<file path="src/rtl/simpleadder_collector_if.sv">
// Collector port bundle: serial adder stream in, buffered parallel words out.
// Optional frame_cnt is present only when SIMPLEADDER_COLLECTOR_CNT_EN is defined.
interface simpleadder_collector_if #(
  parameter int RES_WIDTH = 3,
  parameter int DEPTH     = 4
);
  logic                   ser_in;
  logic                   en_in;
  logic [RES_WIDTH-1:0]   res_data;
  logic                   res_valid;
  logic                   res_ready;
  logic [$clog2(DEPTH):0] fifo_level;
  logic                   overflow;
  logic                   restart_err;
`ifdef SIMPLEADDER_COLLECTOR_CNT_EN
  logic [15:0]            frame_cnt;
`endif

  // master: the adder/consumer side driving the stream and accepting words
  modport master (
`ifdef SIMPLEADDER_COLLECTOR_CNT_EN
    input  frame_cnt,
`endif
    output ser_in, en_in, res_ready,
    input  res_data, res_valid, fifo_level, overflow, restart_err
  );

  // slave: the collector itself
  modport slave (
`ifdef SIMPLEADDER_COLLECTOR_CNT_EN
    output frame_cnt,
`endif
    input  ser_in, en_in, res_ready,
    output res_data, res_valid, fifo_level, overflow, restart_err
  );
endinterface

</file>
<file path="src/rtl/simpleadder_collector.sv">
// Deserialises MSB-first adder results into words and queues them in a FWFT FIFO (macro SIMPLEADDER_COLLECTOR_CNT_EN adds frame_cnt).
// Latency: word visible on res_data the cycle after its last bit is sampled (FIFO empty).
// Backpressure: res_ready stalls the FIFO; a word completing while full with no pop is dropped and sets sticky overflow.

module simpleadder_collector_fifo #(
  parameter int WIDTH = 3,
  parameter int DEPTH = 4
) (
  input  logic                   clk,
  input  logic                   rst,
  input  logic                   i_push,
  input  logic [WIDTH-1:0]       i_push_dat,
  input  logic                   i_pop,
  output logic [WIDTH-1:0]       o_head,
  output logic                   o_valid,
  output logic [$clog2(DEPTH):0] o_level,
  output logic                   o_drop
);
  localparam int AW = $clog2(DEPTH);
  localparam int LW = AW + 1;

  logic [WIDTH-1:0] r_mem [DEPTH];
  logic [AW-1:0]    r_wr_ptr;
  logic [AW-1:0]    r_rd_ptr;
  logic [LW-1:0]    r_level;
  logic             w_empty;
  logic             w_full;
  logic             w_pop;
  logic             w_wr;

  assign w_empty = (r_level == '0);
  assign w_full  = (r_level == LW'(DEPTH));
  assign w_pop   = i_pop & ~w_empty;
  // A pop on the same edge frees the slot the push needs, so full+push+pop is lossless
  assign w_wr    = i_push & (~w_full | w_pop);
  assign o_drop  = i_push & w_full & ~w_pop;

  always_ff @(posedge clk) begin
    if (w_wr) r_mem[r_wr_ptr] <= i_push_dat;
  end

  always_ff @(posedge clk or posedge rst) begin
    if (rst) begin
      r_wr_ptr <= '0;
      r_rd_ptr <= '0;
      r_level  <= '0;
    end else begin
      if (w_wr)  r_wr_ptr <= r_wr_ptr + AW'(1);
      if (w_pop) r_rd_ptr <= r_rd_ptr + AW'(1);
      r_level <= r_level + LW'(w_wr) - LW'(w_pop);
    end
  end

  assign o_valid = ~w_empty;
  assign o_head  = w_empty ? '0 : r_mem[r_rd_ptr];
  assign o_level = r_level;
endmodule

module simpleadder_collector #(
  parameter int RES_WIDTH = 3,
  parameter int DEPTH     = 4
) (
  input  logic                clk,
  input  logic                rst,
  simpleadder_collector_if.slave bus
);
  localparam int CW = $clog2(RES_WIDTH);

  typedef enum logic {S_IDLE, S_SHIFT} state_t;

  state_t                 r_state;
  state_t                 w_state_nxt;
  logic [RES_WIDTH-1:0]   r_shreg;
  logic [RES_WIDTH-1:0]   w_shreg_nxt;
  logic [RES_WIDTH-1:0]   w_shift_val;
  logic [CW-1:0]          r_bit_cnt;
  logic [CW-1:0]          w_bit_cnt_nxt;
  logic                   w_push;
  logic                   w_restart;
  logic                   r_restart_err;
  logic                   r_overflow;
  logic                   w_drop;
  logic                   w_valid;
  logic [RES_WIDTH-1:0]   w_head;
  logic [$clog2(DEPTH):0] w_level;

  assign w_shift_val = {r_shreg[RES_WIDTH-2:0], bus.ser_in};

  always_ff @(posedge clk or posedge rst) begin
    if (rst) begin
      r_state       <= S_IDLE;
      r_shreg       <= '0;
      r_bit_cnt     <= '0;
      r_restart_err <= 1'b0;
      r_overflow    <= 1'b0;
    end else begin
      r_state       <= w_state_nxt;
      r_shreg       <= w_shreg_nxt;
      r_bit_cnt     <= w_bit_cnt_nxt;
      r_restart_err <= w_restart;
      r_overflow    <= r_overflow | w_drop;
    end
  end

  always_comb begin
    w_state_nxt   = r_state;
    w_shreg_nxt   = r_shreg;
    w_bit_cnt_nxt = r_bit_cnt;
    w_push        = 1'b0;
    w_restart     = 1'b0;
    case (r_state)
      S_IDLE: begin
        if (bus.en_in) begin
          w_shreg_nxt   = w_shift_val;
          w_bit_cnt_nxt = CW'(1);
          w_state_nxt   = S_SHIFT;
        end
      end
      S_SHIFT: begin
        w_shreg_nxt = w_shift_val;
        // en_in wins over completion: even a last-bit restart discards the word
        if (bus.en_in) begin
          w_restart     = 1'b1;
          w_bit_cnt_nxt = CW'(1);
        end else if (r_bit_cnt == CW'(RES_WIDTH - 1)) begin
          w_push        = 1'b1;
          w_bit_cnt_nxt = '0;
          w_state_nxt   = S_IDLE;
        end else begin
          w_bit_cnt_nxt = r_bit_cnt + CW'(1);
        end
      end
      default: w_state_nxt = S_IDLE;
    endcase
  end

  simpleadder_collector_fifo #(
    .WIDTH (RES_WIDTH),
    .DEPTH (DEPTH)
  ) u_fifo (
    .clk        (clk),
    .rst        (rst),
    .i_push     (w_push),
    .i_push_dat (w_shift_val),
    .i_pop      (bus.res_ready),
    .o_head     (w_head),
    .o_valid    (w_valid),
    .o_level    (w_level),
    .o_drop     (w_drop)
  );

`ifdef SIMPLEADDER_COLLECTOR_CNT_EN
  logic [15:0] r_frame_cnt;

  // Counts completed words, including those lost to overflow
  always_ff @(posedge clk or posedge rst) begin
    if (rst)         r_frame_cnt <= '0;
    else if (w_push) r_frame_cnt <= r_frame_cnt + 16'd1;
  end

  assign bus.frame_cnt = r_frame_cnt;
`endif

  assign bus.res_data    = w_head;
  assign bus.res_valid   = w_valid;
  assign bus.fifo_level  = w_level;
  assign bus.overflow    = r_overflow;
  assign bus.restart_err = r_restart_err;
endmodule
</file>
<file path="src/flat_wrapper.sv">
// flat-port wrapper written by rule: the top's interface ports become plain ports
module simpleadder_collector_flat 
#(
  parameter int RES_WIDTH = 3,
  parameter int DEPTH     = 4
)
  (clk, rst, bus_ser_in, bus_en_in, bus_res_ready, bus_res_data, bus_res_valid, bus_fifo_level, bus_overflow, bus_restart_err);
  simpleadder_collector_if #(.RES_WIDTH(RES_WIDTH), .DEPTH(DEPTH)) bus_i ();
  input  logic clk;
  input  logic rst;
  input wire logic [$bits(bus_i.ser_in)-1:0] bus_ser_in;
  input wire logic [$bits(bus_i.en_in)-1:0] bus_en_in;
  input wire logic [$bits(bus_i.res_ready)-1:0] bus_res_ready;
  output wire logic [$bits(bus_i.res_data)-1:0] bus_res_data;
  output wire logic [$bits(bus_i.res_valid)-1:0] bus_res_valid;
  output wire logic [$bits(bus_i.fifo_level)-1:0] bus_fifo_level;
  output wire logic [$bits(bus_i.overflow)-1:0] bus_overflow;
  output wire logic [$bits(bus_i.restart_err)-1:0] bus_restart_err;
  assign bus_i.ser_in = bus_ser_in;
  assign bus_i.en_in = bus_en_in;
  assign bus_i.res_ready = bus_res_ready;
  assign bus_res_data = bus_i.res_data;
  assign bus_res_valid = bus_i.res_valid;
  assign bus_fifo_level = bus_i.fifo_level;
  assign bus_overflow = bus_i.overflow;
  assign bus_restart_err = bus_i.restart_err;
  simpleadder_collector #(.RES_WIDTH(RES_WIDTH), .DEPTH(DEPTH)) u_core (.clk(clk), .rst(rst), .bus(bus_i));
endmodule
</file>
<file path="config.mk">
export PLATFORM = ihp-sg13g2
export DESIGN_NAME = simpleadder_collector_flat
export DESIGN_NICKNAME = d
export VERILOG_FILES = /design/src/rtl/simpleadder_collector_if.sv /design/src/rtl/simpleadder_collector.sv /design/src/flat_wrapper.sv
export SDC_FILE = /design/constraint.sdc
export NUM_CORES = 1
export LEC_CHECK = 0
export BUFFER_PORTS_ARGS = -buffer_cell sg13g2_buf_4
export CAP_MARGIN = 20
export CORE_AREA = 18 18 82 91
export CTS_BUF_LIST = sg13g2_buf_2 sg13g2_buf_4 sg13g2_buf_8
export DETAILED_ROUTE_END_ITERATION = 7
export DIE_AREA = 0 0 100 109
export PLACE_DENSITY_LB_ADDON = 0.12
export SLEW_MARGIN = 30
export SYNTH_ARGS = -nofsm -noshare
export SYNTH_HDL_FRONTEND = slang
export SYNTH_SLANG_ARGS = --single-unit
</file>
<file path="constraint.sdc">
create_clock -name clk -period 0.9 [get_ports clk]
set_input_delay 0 -clock clk [delete_from_list [all_inputs] [get_ports clk]]
set_output_delay 0 -clock clk [all_outputs]
set_load 0.1 [all_outputs]
</file>
Word-level counts from Yosys, hierarchy flattened
Memories as Yosys holds them, arrays and structs flattened.
Cells that the tools add are included.
W data, S select, Z words.
{"block": "word_totals", "ramBits": 12, "latch_bits": 0, "mem_bits_ro": 0, "wordCells": 45, "mem_count": 1, "output_inout_bits": 9, "ff_bits": 14}
{"memory": "u_core.u_fifo.r_mem", "depth": 4, "word_bits": 3, "rd": 1, "rd_clocked_by_memory_dff": 0, "write_ports": 1, "line": "simpleadder_collector.sv:22", "source": "logic [WIDTH-1:0] r_mem [DEPTH];"}
{"block": "classes", "n_div": 0, "n_eq_ne": 3, "mux": 17, "add_sub_neg": 5, "n_reduce_logical": 1, "shift": 0, "bitwise_logic": 10, "mul": 0, "order_cmp": 0}
{"cell": "$mux W1", "count": 9}
{"cell": "$mux W2", "count": 4}
{"cell": "$pmux W2 S2", "count": 2}
{"cell": "$add A2 B1 Y2 const B", "count": 3}
{"cell": "$and A1 B1 Y1", "count": 4}
{"cell": "$not A1 Y1", "count": 4}
{"cell": "$add A3 B1 Y3", "count": 1}
{"cell": "$eq A3 B3 Y1 const B", "count": 1}
{"cell": "$logic_not A3 Y1", "count": 1}
{"cell": "$mux W3", "count": 1}
{"cell": "$sub A3 B1 Y3", "count": 1}
{"cell": "$eq A2 B2 Y1 const B", "count": 1}
{"cell": "$ne A2 B2 Y1 const B", "count": 1}
{"cell": "$or A1 B1 Y1", "count": 2}
{"cell": "$pmux W1 S2", "count": 1}

Depth between registers and ports, before layout
Gate-level depths: netlist (run 1).
{"block": "depth", "ltp_word": 7, "depth_mapped": 4, "ltp_nobuf": 4}

Hierarchy
From an unflattened synthesis (run 1), not the netlist that was laid out.
{"block": "unflattened", "hier_cells": 107, "hier_area_um2": 2280.7}
{"mod": "simpleadder_collector_fifo", "seq_area_each_um2": 930.8, "area_per_inst_um2": 1772.7, "cells_each": 84, "n_inst": 1}
{"mod": "simpleadder_collector", "seq_area_each_um2": 342.9, "area_per_inst_um2": 508.0, "cells_each": 23, "n_inst": 1}

Least setup slack after synthesis (run 1)
Ideal clock, no wire load.
{"block": "synth_timing", "path_kind": "register -> output", "from": "register u_core.u_fifo.r_level[0] (netlist: u_core.u_fifo.o_level[0])", "to": "output port bus_res_data[0]", "required_ns": 0.900, "stages_incl_launch_ff": 3, "setup_slack_ns": -0.476, "t_arrival_ns": 1.376, "path_cell_list": "dfrbpq_1 > nor3_1 > nor2b_1"}
{"block": "synth_between", "elab_chain_len": 2}
{"element": "start, declared", "line": "simpleadder_collector.sv:25", "source": "logic [LW-1:0] r_level;"}
{"element": "start signal, assigned", "line": "simpleadder_collector.sv:50", "source": "r_level <= r_level + LW'(w_wr) - LW'(w_pop);"}
{"element": "$logic_not A3 Y1", "line": "simpleadder_collector.sv:31", "source": "assign w_empty = (r_level == '0);"}
{"element": "$mux W3", "line": "simpleadder_collector.sv:55", "source": "assign o_head = w_empty ? '0 : r_mem[r_rd_ptr];"}
{"element": "end, declared", "line": "flat_wrapper.sv:14", "source": "output wire logic [$bits(bus_i.res_data)-1:0] bus_res_data;"}
No other way between the ends.

Worst setup path in the final report (run 1)
{"block": "layout_timing", "from": "register u_core.u_fifo.r_level[0] (netlist: u_core.u_fifo.o_level[0])", "to": "memory u_core.u_fifo.r_mem[2][1]"}
{"block": "layout_between", "elab_chain_len": 7, "word_cells_on_any_way": 9, "cone_classes": "eq/ne (1); mux (2); bitwise (5); reduce/logical (1)"}
{"element": "$logic_not A3 Y1", "line": "simpleadder_collector.sv:31"}
{"element": "$not A1 Y1", "line": "simpleadder_collector.sv:33", "source": "assign w_pop = i_pop & ~w_empty;"}
{"element": "$and A1 B1 Y1", "line": "simpleadder_collector.sv:33"}
{"element": "$or A1 B1 Y1 *", "line": "simpleadder_collector.sv:35", "source": "assign w_wr = i_push & (~w_full | w_pop);"}
{"element": "$and A1 B1 Y1 *", "line": "simpleadder_collector.sv:35"}
{"element": "$mux W1 *", "line": "simpleadder_collector.sv:39", "source": "if (w_wr) r_mem[r_wr_ptr] <= i_push_dat;"}
{"element": "$mux W1 (not written as such) *", "line": "simpleadder_collector.sv:39"}
{"element": "end, declared", "line": "simpleadder_collector.sv:22"}
Mark *: on every way between the ends. The rest lies on a longest branch, timed or not.

==> results.py, run 1 <==
metrics = {
    "route": {
        "drt_first_iter_violations": 48,
        "drt-total-wl_mm": 3.63,
        "routed_via_density": 5.62,
        "dr.pass1.iters": 4,
        "vias": 910,
        "drc": 0,
        "wl_per_cell_um": 22.4,
        "ant_nets": 0,
    },
    "cells_and_area": {
        "fin_nets": 166,
        "syn2layout_area_growth_pct": 31.5,
        "regArea_um2": 1280,
        "post-route-cell-area_um2": 2980,
        "n_antenna_cell": 0,
        "fin_cells": 162,
        "drive_gt1_share_pct": 32.1,
        "multi_input_area_um2": 982,
        "fillers": 211,
    },
    "placed_design": {
        "postPlaceCellArea_um2": 2670,
        "dp.cells": 144,
        "gp_congestion": 0.472,
        "portBuffers": 13,
        "dp_hpwl_mm": 2.73,
    },
    "die": {
        "initial_core_util_pct": 49.9,
        "tapCellCount": 0,
        "placeableCoreArea_um2": 4550,
        "rows": 19,
        "dieArea_um2": 10900,
        "die_h_um": 109,
        "ioPinCount": 14,
        "die_w_um": 100,
    },
    "power_and_ir_drop": {
        "power_frac_clock_pct": 14.2,
        "switching_share_pct": 20.0,
        "ir_drop_uv": 9390,
        "seq_power_share_pct": 64.0,
        "power.density_nw_per_um2": 1130,
        "p_switching_w": 0.000675,
        "finalPower_w": 0.00337,
        "leakage_nw": 122,
        "combPwrFrac_pct": 21.8,
        "power.internal_w": 0.00269,
    },
    "worst_setup_path": {
        "worstPathMaxFanout": 5,
        "reg2reg_depth": 5,
        "ff2ff_setup_slack_ns": -0.03,
        "arrival_ns": 1.00,
        "reg2reg_to": "u_core.u_fifo.r_mem[2][1]",
        "slowest_delay_ns": 0.20,
        "crit_chain": "or2_1, nand2b_2, nand4_1, buf_4, mux2_1",
        "cpLargestDelayFamily": "simple AND/OR/NAND/NOR gates",
        "end_kind": "flop",
        "crit_buf_inv": 1,
        "start_kind": "flop",
        "required_ns": 0.97,
        "crit_slowest_cell": "dfrbpq_2",
        "critical_path_class": "reg2reg",
        "reg2reg_from": "u_core.u_fifo.o_level[0]",
    },
    "timing": {
        "tightest_slew_ns": 0.220,
        "period_needed_ns": 0.926,
        "fin_ws_ns": -0.0256,
        "rsz0062_at_grt": "true",
        "fin_crit_sh_pct": 103,
        "final_hold_viol_count": 0,
        "drv_fanout": 0,
        "fmax_ghz": 1.08,
        "setup_viol": 11,
        "maxSlewViolCount": 0,
        "clock_skew_ns": 0.00626,
        "relSlewSlack_pct": 91.2,
        "whs_ns": 0.0207,
    },
    "min_path": {
        "hold_end": "u_core.r_shreg[0]",
        "hold_path_depth": 2,
        "holdCritStartpoint": "bus_ser_in",
        "hold_class": "in2reg",
    },
    "cts": {
        "cts-htree-levels": 2,
        "clock_path_buffers": 2,
        "ctsRootBufferMaster": "buf_4",
        "path_clk_slew_ns": 0.05,
        "cts_sinks": 26,
        "insertion_delay_ns": 0.19,
        "cts_tree": "built",
        "cts_inserted_buffers": 5,
    },
    "synthesis": {
        "synth_area_per_cell_um2": 20.8,
        "synth_warnings": 1,
        "ys_seq_area_share_pct": 56.1,
        "syn_inst": 109,
        "synth_common_cells": "dfrbpq_1 (26), mux2_1 (15), inv_1 (9), nor2b_1 (7)",
        "yosys.cell_types.count": 28,
        "synthFlopType": "dfrbpq_1",
        "netlist_area_um2": 2270,
        "synth_most_common_cell": "dfrbpq_1",
        "yosys.area.top_type": "dfrbpq_1",
        "yosysTopAreaCellShare_pct": 56.1,
        "ys_seq_elements": 26,
        "synthTopCellsByArea": "dfrbpq_1 (56%), mux2_1 (12%), mux4_1 (5.0%)",
    },
    "global_route": {
        "grt_max_degree": 9,
        "antenna_found_initial": 0,
        "grt_overflow_total": 0,
        "grt.total_usage_pct": 5.05,
        "grt_pass1_wl_mm": 5.94,
        "grt_pass1_vias": 915,
    },
    "run": {
        "cap_violations": 0,
    },
    "status": {
        "violations": "setup timing",
        "status": "finished with violations",
    },
}
[logic make-up after synthesis]
logic type	Yosys count	share of synthesized area (%)
and+or+nand+nor	39	16.9
DFF	26	56.1
muxes	18	17.0
AOI/OAI and AO/OA	11	4.63
buffers and inverters	10	2.48
xor gates and xnor gates	4	2.56
other	1	0.320
[worst max-delay path by stage]
| stage | startpoint | cells past startpoint | end | slack [ns] |
|---|---|---|---|---|
| 6_report | u_core.u_fifo.o_level[0] | 5 | u_core.u_fifo.r_mem[2][1] | -0.03 |
| 5_1_grt | u_core.r_bit_cnt[0] | 5 | u_core.u_fifo.r_mem[2][1] | -0.08 |
| 4_1_cts | u_core.u_fifo.o_level[0] | 4 | u_core.u_fifo.r_mem[3][2] | -0.02 |
| 3_5_place_dp | u_core.r_bit_cnt[0] | 4 | u_core.u_fifo.r_mem[2][1] | -0.09 |
| 3_3_place_gp | u_core.r_bit_cnt[0] | 4 | u_core.u_fifo.r_mem[0][1] | -0.06 |
| 2_1_floorplan | u_core.u_fifo.o_level[1] | 4 | u_core.u_fifo.r_mem[0][0] | -0.20 |
[stage by stage]
stage / util, % / setup TNS, ns / setup WS [ns]
2_1_floorplan: - / -3.31 / -0.198
3_3_place_gp: 58.6 / -0.320 / -0.0550
3_5_place_dp: 58.6 / -0.577 / -0.0868
4_1_cts: 63.8 / -0.115 / -0.0249
5_1_grt: 65.6 / -0.959 / -0.0816
6_report: 65.6 / -0.106 / -0.0256
[flip-flops by register name, indices dropped and copies added, names as in the netlist]
signal / flops
u_core.bus.overflow: 1
u_core.bus.restart_err: 1
u_core.r_bit_cnt: 2
u_core.r_shreg: 2
u_core.r_state: 1
u_core.u_fifo.o_level: 3
u_core.u_fifo.r_mem: 12
u_core.u_fifo.r_rd_ptr: 2
u_core.u_fifo.r_wr_ptr: 2
[area by class of cell]
| class | instances | share of cell area (%) |
|---|---|---|
| Multi-Input combinational cell | 72 | 32.9 |
| Inverter | 9 | 1.70 |
| Clock buffer | 6 | 2.74 |
| Tie cell | 12 | 2.92 |
| Sequential cell | 26 | 43.0 |
| Clock inverter | 2 | 0.365 |
| Timing Repair Buffer | 35 | 16.4 |
[power groups by stage]
stage | clock, W | sequential, W | combinational, W
after global routing | 0.000523 | 0.00219 | 0.000778
final | 0.000479 | 0.00216 | 0.000735
after detailed placement | 0 | 0.00218 | 0.000651
after floorplan | 0 | 0.00213 | 0.000536
after CTS | 0.000493 | 0.00216 | 0.000709
after global placement | 0 | 0.00217 | 0.000636
[layer usage]
metal	part of all wire [%]	track usage (%)	routed length, um	up-vias
Metal5	0	0	0	-
Metal4	2.0	0.172	73	0
Metal3	37	7.02	1360	16
Metal2	60	13.6	2190	393
Metal1	-	-	-	501
[worst reg2reg max path, stage delays in order (launching register included)]
cell and delay (ns):
dfrbpq_2 0.20, or2_1 0.12, nand2b_2 0.14, nand4_1 0.07, buf_4 0.11, mux2_1 0.17
[repair_timing]
action / CTS / global route
hold buffers: 1 / 0
hold endpoints to repair: 4 / 0
endpoints found under the setup margin: 18 / 22
resized for setup: 10 / 12
pin swaps: 6 / 5
setup buffers: 7 / 2
[layout by cell type (no fill, tap or decap), drive strengths merged, types with 4 or more instances in the layout]
cell / instances
inv: 11
tiehi: 12
nand2: 5
nand2b: 6
buf: 40
dfrbpq: 26
nor2: 4
nor2b: 7
a21oi: 4
mux2: 15
nand4: 4
o21ai: 5
Note: power is estimated with default switching activity, not from simulation.
==> run 2, diff against run 1 <==
--- a/config.mk
+++ b/config.mk
@@ -7,10 +7,10 @@
 export LEC_CHECK = 0
 export BUFFER_PORTS_ARGS = -buffer_cell sg13g2_buf_4
 export CAP_MARGIN = 20
-export CORE_AREA = 18 18 82 91
+export CORE_AREA = 18 18 85 88
 export CTS_BUF_LIST = sg13g2_buf_2 sg13g2_buf_4 sg13g2_buf_8
 export DETAILED_ROUTE_END_ITERATION = 7
-export DIE_AREA = 0 0 100 109
+export DIE_AREA = 0 0 103 106
 export PLACE_DENSITY_LB_ADDON = 0.12
 export SLEW_MARGIN = 30
 export SYNTH_ARGS = -nofsm -noshare
==> run 2 against run 1 <==
Largest cell class unchanged. Sequential power is essentially flat. The flow still finishes with violations (setup timing). First-iteration DRC count shrank 27%. Count of clock-buffer cells in the layout fell by 1. Sequential share of layout area is 0.28 points lower. Critical path depth is 2 lower.
==> results.py, run 2 (synthesis results as in run 1) <==
metrics = {
    "status": {
        "status": "finished with violations",
        "violations": "setup timing",
    },
    "die": {
        "ioPinCount": 14,
        "dieArea_um2": 10900,
        "die_w_um": 103,
        "rows": 18,
        "initial_core_util_pct": 50.0,
        "die_h_um": 106,
        "tapCellCount": 0,
        "placeableCoreArea_um2": 4540,
    },
    "timing": {
        "final_hold_viol_count": 0,
        "fin_ws_ns": -0.0203,
        "drv_fanout": 0,
        "setup_viol": 12,
        "whs_ns": 0.0216,
        "maxSlewViolCount": 0,
        "tightest_slew_ns": 0.168,
        "relSlewSlack_pct": 93.3,
        "rsz0062_at_grt": "true",
        "period_needed_ns": 0.920,
        "fin_crit_sh_pct": 102,
        "clock_skew_ns": 0.000949,
        "fmax_ghz": 1.09,
    },
    "route": {
        "wl_metal3_mm": 1.57,
        "vias": 904,
        "wl_per_cell_um": 21.8,
        "drt-metal2-wl_mm": 1.99,
        "routed_via_density": 5.51,
        "drc": 0,
        "dr.pass1.iters": 4,
        "ant_nets": 0,
        "wl_metal4_um": 21,
        "drt-total-wl_mm": 3.58,
        "drt_first_iter_violations": 35,
        "top_layer": "Metal4",
    },
    "cts": {
        "clock_path_buffers": 2,
        "cts_inserted_buffers": 5,
        "insertion_delay_ns": 0.21,
        "ctsRootBufferMaster": "buf_2",
        "cts-htree-levels": 2,
        "cts_sinks": 26,
        "path_clk_slew_ns": 0.08,
        "cts_tree": "built",
    },
    "cells_and_area": {
        "drive_gt1_share_pct": 28.0,
        "final_cell_mix": "dfrbpq_1 (22), mux2_1 (15), buf_4 (14), buf_1 (14), tiehi (12)",
        "largest_reg_flops": 12,
        "largest_register": "u_core.u_fifo.r_mem",
        "syn2layout_area_growth_pct": 32.0,
        "final_util_pct": 66.0,
        "n_antenna_cell": 0,
        "post-route-cell-area_um2": 3000,
        "fin_nets": 169,
        "final_common_cell": "dfrbpq_1",
    },
    "worst_setup_path": {
        "reg2reg_depth": 5,
        "reg2reg_to": "u_core.u_fifo.r_mem[1][1]",
        "critical_path_class": "reg2out",
        "worstPathMaxFanout": 5,
        "ff2ff_setup_slack_ns": -0.02,
        "arrival_ns": 0.92,
        "start_kind": "flop",
        "required_ns": 0.90,
        "end_kind": "primary output",
        "reg2reg_from": "u_core.u_fifo.o_level[0]",
    },
    "global_route": {
        "grt_max_degree": 9,
        "antenna_found_initial": 0,
        "grt_overflow_total": 0,
        "grt_pass1_wl_mm": 5.86,
        "grt.total_usage_pct": 5.01,
        "grt_pass1_vias": 984,
    },
    "min_path": {
        "hold_end": "u_core.u_fifo.o_level[2]",
        "hold_class": "in2reg",
        "holdCritStartpoint": "bus_res_ready",
        "hold_path_depth": 3,
    },
    "power_and_ir_drop": {
        "power.density_nw_per_um2": 1080,
        "leakage_nw": 120,
        "ir_drop_uv": 7770,
    },
    "run": {
        "cap_violations": 0,
    },
    "placed_design": {
        "dp_hpwl_mm": 2.61,
        "gp_congestion": 0.453,
        "pre_cts_slack_ns": -0.114,
        "portBuffers": 13,
        "postPlaceCellArea_um2": 2660,
    },
}
==> run 2: through the flow <==
step | total power (W) | setup TNS, ns | std cells
6_report | 0.00325 | -0.121 | 164
5_1_grt | 0.00338 | -0.988 | 164
4_1_cts | 0.00321 | -0.378 | 159
3_5_place_dp | 0.00283 | -0.564 | 145
3_3_place_gp | 0.00281 | -0.399 | 145
2_1_floorplan | 0.00267 | -3.31 | 120
==> run 2: what timing repair did <==
item	CTS	global route
setup endpoints to repair	19	22
gates resized for setup	10	13
setup buffers	5	5
hold buffers	2	0
hold endpoints to repair	9	0
pin swaps	5	4
==> run 2: final cells by class <==
type,instances,area (um^2)
fillers,219,1540
flip-flops and latches,26,1280
multi-input cells,72,976
repair buffers,38,533
tie cells,12,87.1
inverters,9,61.7
clock buffers,5,45.4
clock inverters,2,10.9
==> run 2: how the worst max path moves through the flow <==
stage                         startpoint                        end  slack (ns)
5_1_grt         u_core.u_fifo.o_level[1]  u_core.u_fifo.r_mem[1][1]       -0.07
3_5_place_dp         u_core.r_bit_cnt[0]  u_core.u_fifo.r_mem[1][1]       -0.11
2_1_floorplan   u_core.u_fifo.o_level[1]  u_core.u_fifo.r_mem[0][0]       -0.20
3_3_place_gp         u_core.r_bit_cnt[0]  u_core.u_fifo.r_mem[1][0]       -0.09
4_1_cts         u_core.u_fifo.o_level[1]  u_core.u_fifo.r_mem[1][1]       -0.06
6_report       u_core.u_fifo.r_rd_ptr[0]            bus_res_data[1]       -0.02
==> run 2: where the power goes <==
| part | total [W] | switching, W | internal (W) |
|---|---|---|---|
| Combinational | 0.000734 | 0.000250 | 0.000484 |
| Sequential | 0.00214 | 0.000176 | 0.00197 |
| Clock | 0.000371 | 0.000252 | 0.000119 |
| Total | 0.00325 | 0.000677 | 0.00257 |
==> run 2: critical path, cell delays in order (launching register included) <==
cell and delay [ns]:
dfrbpq_2 0.26, mux4_1 0.25, nor2b_2 0.09, buf_8 0.10
==> run 2: layer usage <==
| layer | vias to the layer above | global-route usage, % |
|---|---|---|
| Metal5 | - | 0 |
| Metal2 | 397 | 12.6 |
| Metal3 | 6 | 8.11 |
| Metal1 | 501 | - |
| Metal4 | 0 | 0 |
==> run 3, diff against run 2 <==
--- a/config.mk
+++ b/config.mk
@@ -15,4 +15,5 @@
 export SLEW_MARGIN = 30
 export SYNTH_ARGS = -nofsm -noshare
 export SYNTH_HDL_FRONTEND = slang
+export SYNTH_HIERARCHICAL = 1
 export SYNTH_SLANG_ARGS = --single-unit
==> constraint.sdc (replaced) <==
create_clock -name clk -period 0.9 [get_ports clk]
set_input_delay 0 -clock clk [delete_from_list [all_inputs] [get_ports clk]]
set_output_delay 0 -clock clk [all_outputs]
set_load 0.02 [all_outputs]
==> run 3 against run 2 <==
The flow still finishes with violations (setup timing). Wire length down 3.6%. Maximum frequency shrank 13%. Die area did not move. First-iteration DRC count is 8.6% lower.
==> results.py, run 3 <==
metrics = {
    "cts": {
        "insertion_delay_ns": 0.21,
        "clock_path_buffers": 2,
        "cts_sinks": 26,
        "path_clk_slew_ns": 0.08,
        "cts_inserted_buffers": 5,
        "cts_tree": "built",
        "ctsRootBufferMaster": "buf_2",
        "cts-htree-levels": 2,
    },
    "route": {
        "routed_via_density": 5.63,
        "wl_metal4_um": 32,
        "dr.pass1.iters": 4,
        "drc": 0,
        "wl_per_cell_um": 21.6,
        "ant_nets": 0,
        "vias": 900,
        "drt-total-wl_mm": 3.45,
        "drt_first_iter_violations": 32,
        "drt-metal2-wl_mm": 1.86,
        "wl_metal3_mm": 1.55,
    },
    "power_and_ir_drop": {
        "power_frac_clock_pct": 12.0,
        "switching_share_pct": 18.2,
        "combPwrFrac_pct": 18.1,
        "ir_drop_uv": 8720,
        "leakage_nw": 123,
        "power.internal_w": 0.00260,
        "power.density_nw_per_um2": 1110,
        "p_switching_w": 0.000578,
        "seq_power_share_pct": 69.8,
    },
    "synthesis": {
        "yosysTopAreaCellShare_pct": 55.8,
        "synthTopCellsByArea": "dfrbpq_1 (56%), mux2_1 (8.8%), mux4_1 (5.0%)",
        "syn_inst": 107,
        "yosys.area.top_type": "dfrbpq_1",
        "synth_common_cells": "dfrbpq_1 (26), mux2_1 (11), inv_1 (7), nor3_1 (6), o21ai_1 (6)",
        "synth_most_common_cell": "dfrbpq_1",
        "synth_simple_gate_area_share_pct": 15.4,
        "synth_area_per_cell_um2": 21.3,
        "netlist_area_um2": 2280,
        "ys_seq_elements": 26,
        "synth_comb_area_leader": "multiplexers",
        "yosys.cell_types.count": 28,
        "synth_compound_area_share_pct": 4.53,
        "muxShareOfSynthArea_pct": 16.4,
        "synth_xor_area_share_pct": 3.18,
        "synthFlopType": "dfrbpq_1",
        "synth_warnings": 5,
        "ys_seq_area_share_pct": 55.8,
    },
    "cells_and_area": {
        "drive_gt1_share_pct": 30.6,
        "syn2layout_area_growth_pct": 25.2,
        "largest_register": "u_core/u_fifo/r_mem",
        "final_common_cell": "dfrbpq_1",
        "fin_nets": 164,
        "largest_reg_flops": 12,
        "n_antenna_cell": 0,
        "final_cell_mix": "dfrbpq_1 (23), buf_4 (14), buf_1 (14)",
        "fin_cells": 160,
    },
    "timing": {
        "period_needed_ns": 1.05,
        "setup_viol": 17,
        "rsz0062_at_grt": "true",
        "fmax_ghz": 0.950,
        "drv_fanout": 0,
        "relSlewSlack_pct": 91.6,
        "fin_ws_ns": -0.152,
        "clock_skew_ns": 0.00447,
        "fin_crit_sh_pct": 117,
        "final_hold_viol_count": 0,
        "maxSlewViolCount": 0,
        "fin_setup_tns_ns": -1.89,
        "tightest_slew_ns": 0.209,
    },
    "die": {
        "placeableCoreArea_um2": 4540,
        "ioPinCount": 14,
        "rows": 18,
        "tapCellCount": 0,
        "die_h_um": 106,
        "dieArea_um2": 10900,
        "initial_core_util_pct": 50.2,
        "die_w_um": 103,
    },
    "placed_design": {
        "portBuffers": 13,
        "dp_hpwl_mm": 2.54,
        "dp.cells": 143,
        "gp_congestion": 0.455,
    },
    "min_path": {
        "hold_class": "in2reg",
        "hold_path_depth": 3,
        "holdCritStartpoint": "bus_res_ready",
        "hold_end": "u_core/u_fifo/r_rd_ptr[1]",
    },
    "worst_setup_path": {
        "crit_slowest_cell": "or4_2",
        "start_kind": "flop",
        "end_kind": "flop",
        "critical_path_class": "reg2reg",
        "reg2reg_from": "u_core/r_bit_cnt[0]",
        "arrival_ns": 1.15,
        "worstPathMaxFanout": 4,
        "ff2ff_setup_slack_ns": -0.15,
        "reg2reg_to": "u_core/u_fifo/r_mem[0][0]",
        "slowest_delay_ns": 0.28,
        "reg2reg_depth": 5,
        "required_ns": 1.00,
        "crit_chain": "nand2b_1, nor3_2, inv_2, or4_2, mux2_1",
    },
    "global_route": {
        "grt_max_degree": 9,
        "grt_pass1_vias": 901,
        "grt.total_usage_pct": 4.85,
        "grt_overflow_total": 0,
        "grt_pass1_wl_mm": 5.53,
        "antenna_found_initial": 0,
    },
    "status": {
        "status": "finished with violations",
        "violations": "setup timing",
    },
    "run": {
        "cap_violations": 0,
    },
}
[run 3: changes by cell type after synthesis, moves of 2 or more]
cell      delta
buf_8        +2
inv_1        -2
mux2_1       -4
mux2_2       +3
nand2b_2     -2
nand3b_1     +2
nand4_1      -3
nor2b_1      -3
nor3_1       +3
[run 3: critical path, delay by kind of cell, from the launching register on]
family        cells  cell delay (ns)
mux               1             0.15
simple gates      3             0.53
buf+inv           1             0.07
flops             1             0.20
[run 3: cell type report]
cell class                      count  area [um^2]
Clock buffer                        6         54.4
Clock inverter                      2         10.9
Fill cell                         226         1680
Inverter                            8         49.0
Multi-Input combinational cell     69          960
Sequential cell                    26         1280
Tie cell                           12         87.1
Timing Repair Buffer               37          415
[run 3: how the worst max path moves through the flow]
stage,from,end,slack (ns),depth (start not counted)
after floorplan,u_core/r_bit_cnt[0],u_core/u_fifo/r_mem[2][1],-0.16,5
after global placement,u_core/r_bit_cnt[0],u_core/u_fifo/r_mem[2][0],-0.13,5
after detailed placement,u_core/r_bit_cnt[0],u_core/u_fifo/r_mem[2][0],-0.17,5
after CTS,u_core/r_bit_cnt[0],u_core/u_fifo/r_mem[1][2],-0.17,5
after global routing,u_core/r_bit_cnt[0],u_core/u_fifo/r_mem[0][0],-0.24,5
final,u_core/r_bit_cnt[0],u_core/u_fifo/r_mem[0][0],-0.15,5
[run 3: through the flow]
| stage | area [um^2] | utilization [%] | power [W] | worst slack, ns | hold WS (ns) |
|---|---|---|---|---|---|
| 2_1_floorplan | 2410 | - | 0.00266 | -0.157 | 0.0527 |
| 6_report | 2860 | 62.9 | 0.00317 | -0.152 | 0.0174 |
| 3_5_place_dp | 2650 | 58.4 | 0.00280 | -0.171 | 0.153 |
| 3_3_place_gp | 2650 | 58.4 | 0.00278 | -0.135 | 0.154 |
| 5_1_grt | 2860 | 62.9 | 0.00330 | -0.239 | 0.00291 |
| 4_1_cts | 2800 | 61.6 | 0.00318 | -0.169 | 0.00350 |
[run 3: per-layer routing]
| metal | global-route usage [%] | vias to the layer above | part of all wire (%) |
|---|---|---|---|
| Metal5 | 0 | - | 0 |
| Metal4 | 0 | 0 | 0.93 |
| Metal1 | - | 485 | - |
| Metal3 | 7.91 | 8 | 45 |
| Metal2 | 12.1 | 407 | 54 |
[run 3: cells by family (layout without fill, tap and decap cells)]
| group | count (synthesis) | count (layout) |
|---|---|---|
| mux | 17 | 17 |
| xor+xnor | 5 | 5 |
| other cells | 1 | 12 |
| flops | 26 | 26 |
| simple gates | 36 | 36 |
| compound gates | 11 | 11 |
| buf+inv | 11 | 53 |
[run 3: power by group through the flow]
| stage | registers, W | logic [W] | clock network (W) |
|---|---|---|---|
| global route | 0.00225 | 0.000617 | 0.000434 |
| CTS | 0.00222 | 0.000569 | 0.000393 |
| global placement | 0.00225 | 0.000534 | 0 |
| floorplan | 0.00217 | 0.000493 | 0 |
| finish | 0.00222 | 0.000575 | 0.000381 |
| detailed placement | 0.00226 | 0.000542 | 0 |
[run 3: timing repair]
action / CTS / global route
pin swaps: 2 / 5
setup endpoints to repair: 19 / 24
setup buffers: 6 / 3
endpoints found under the hold margin: 8 / 0
hold buffers: 2 / 0
resized for setup: 4 / 11
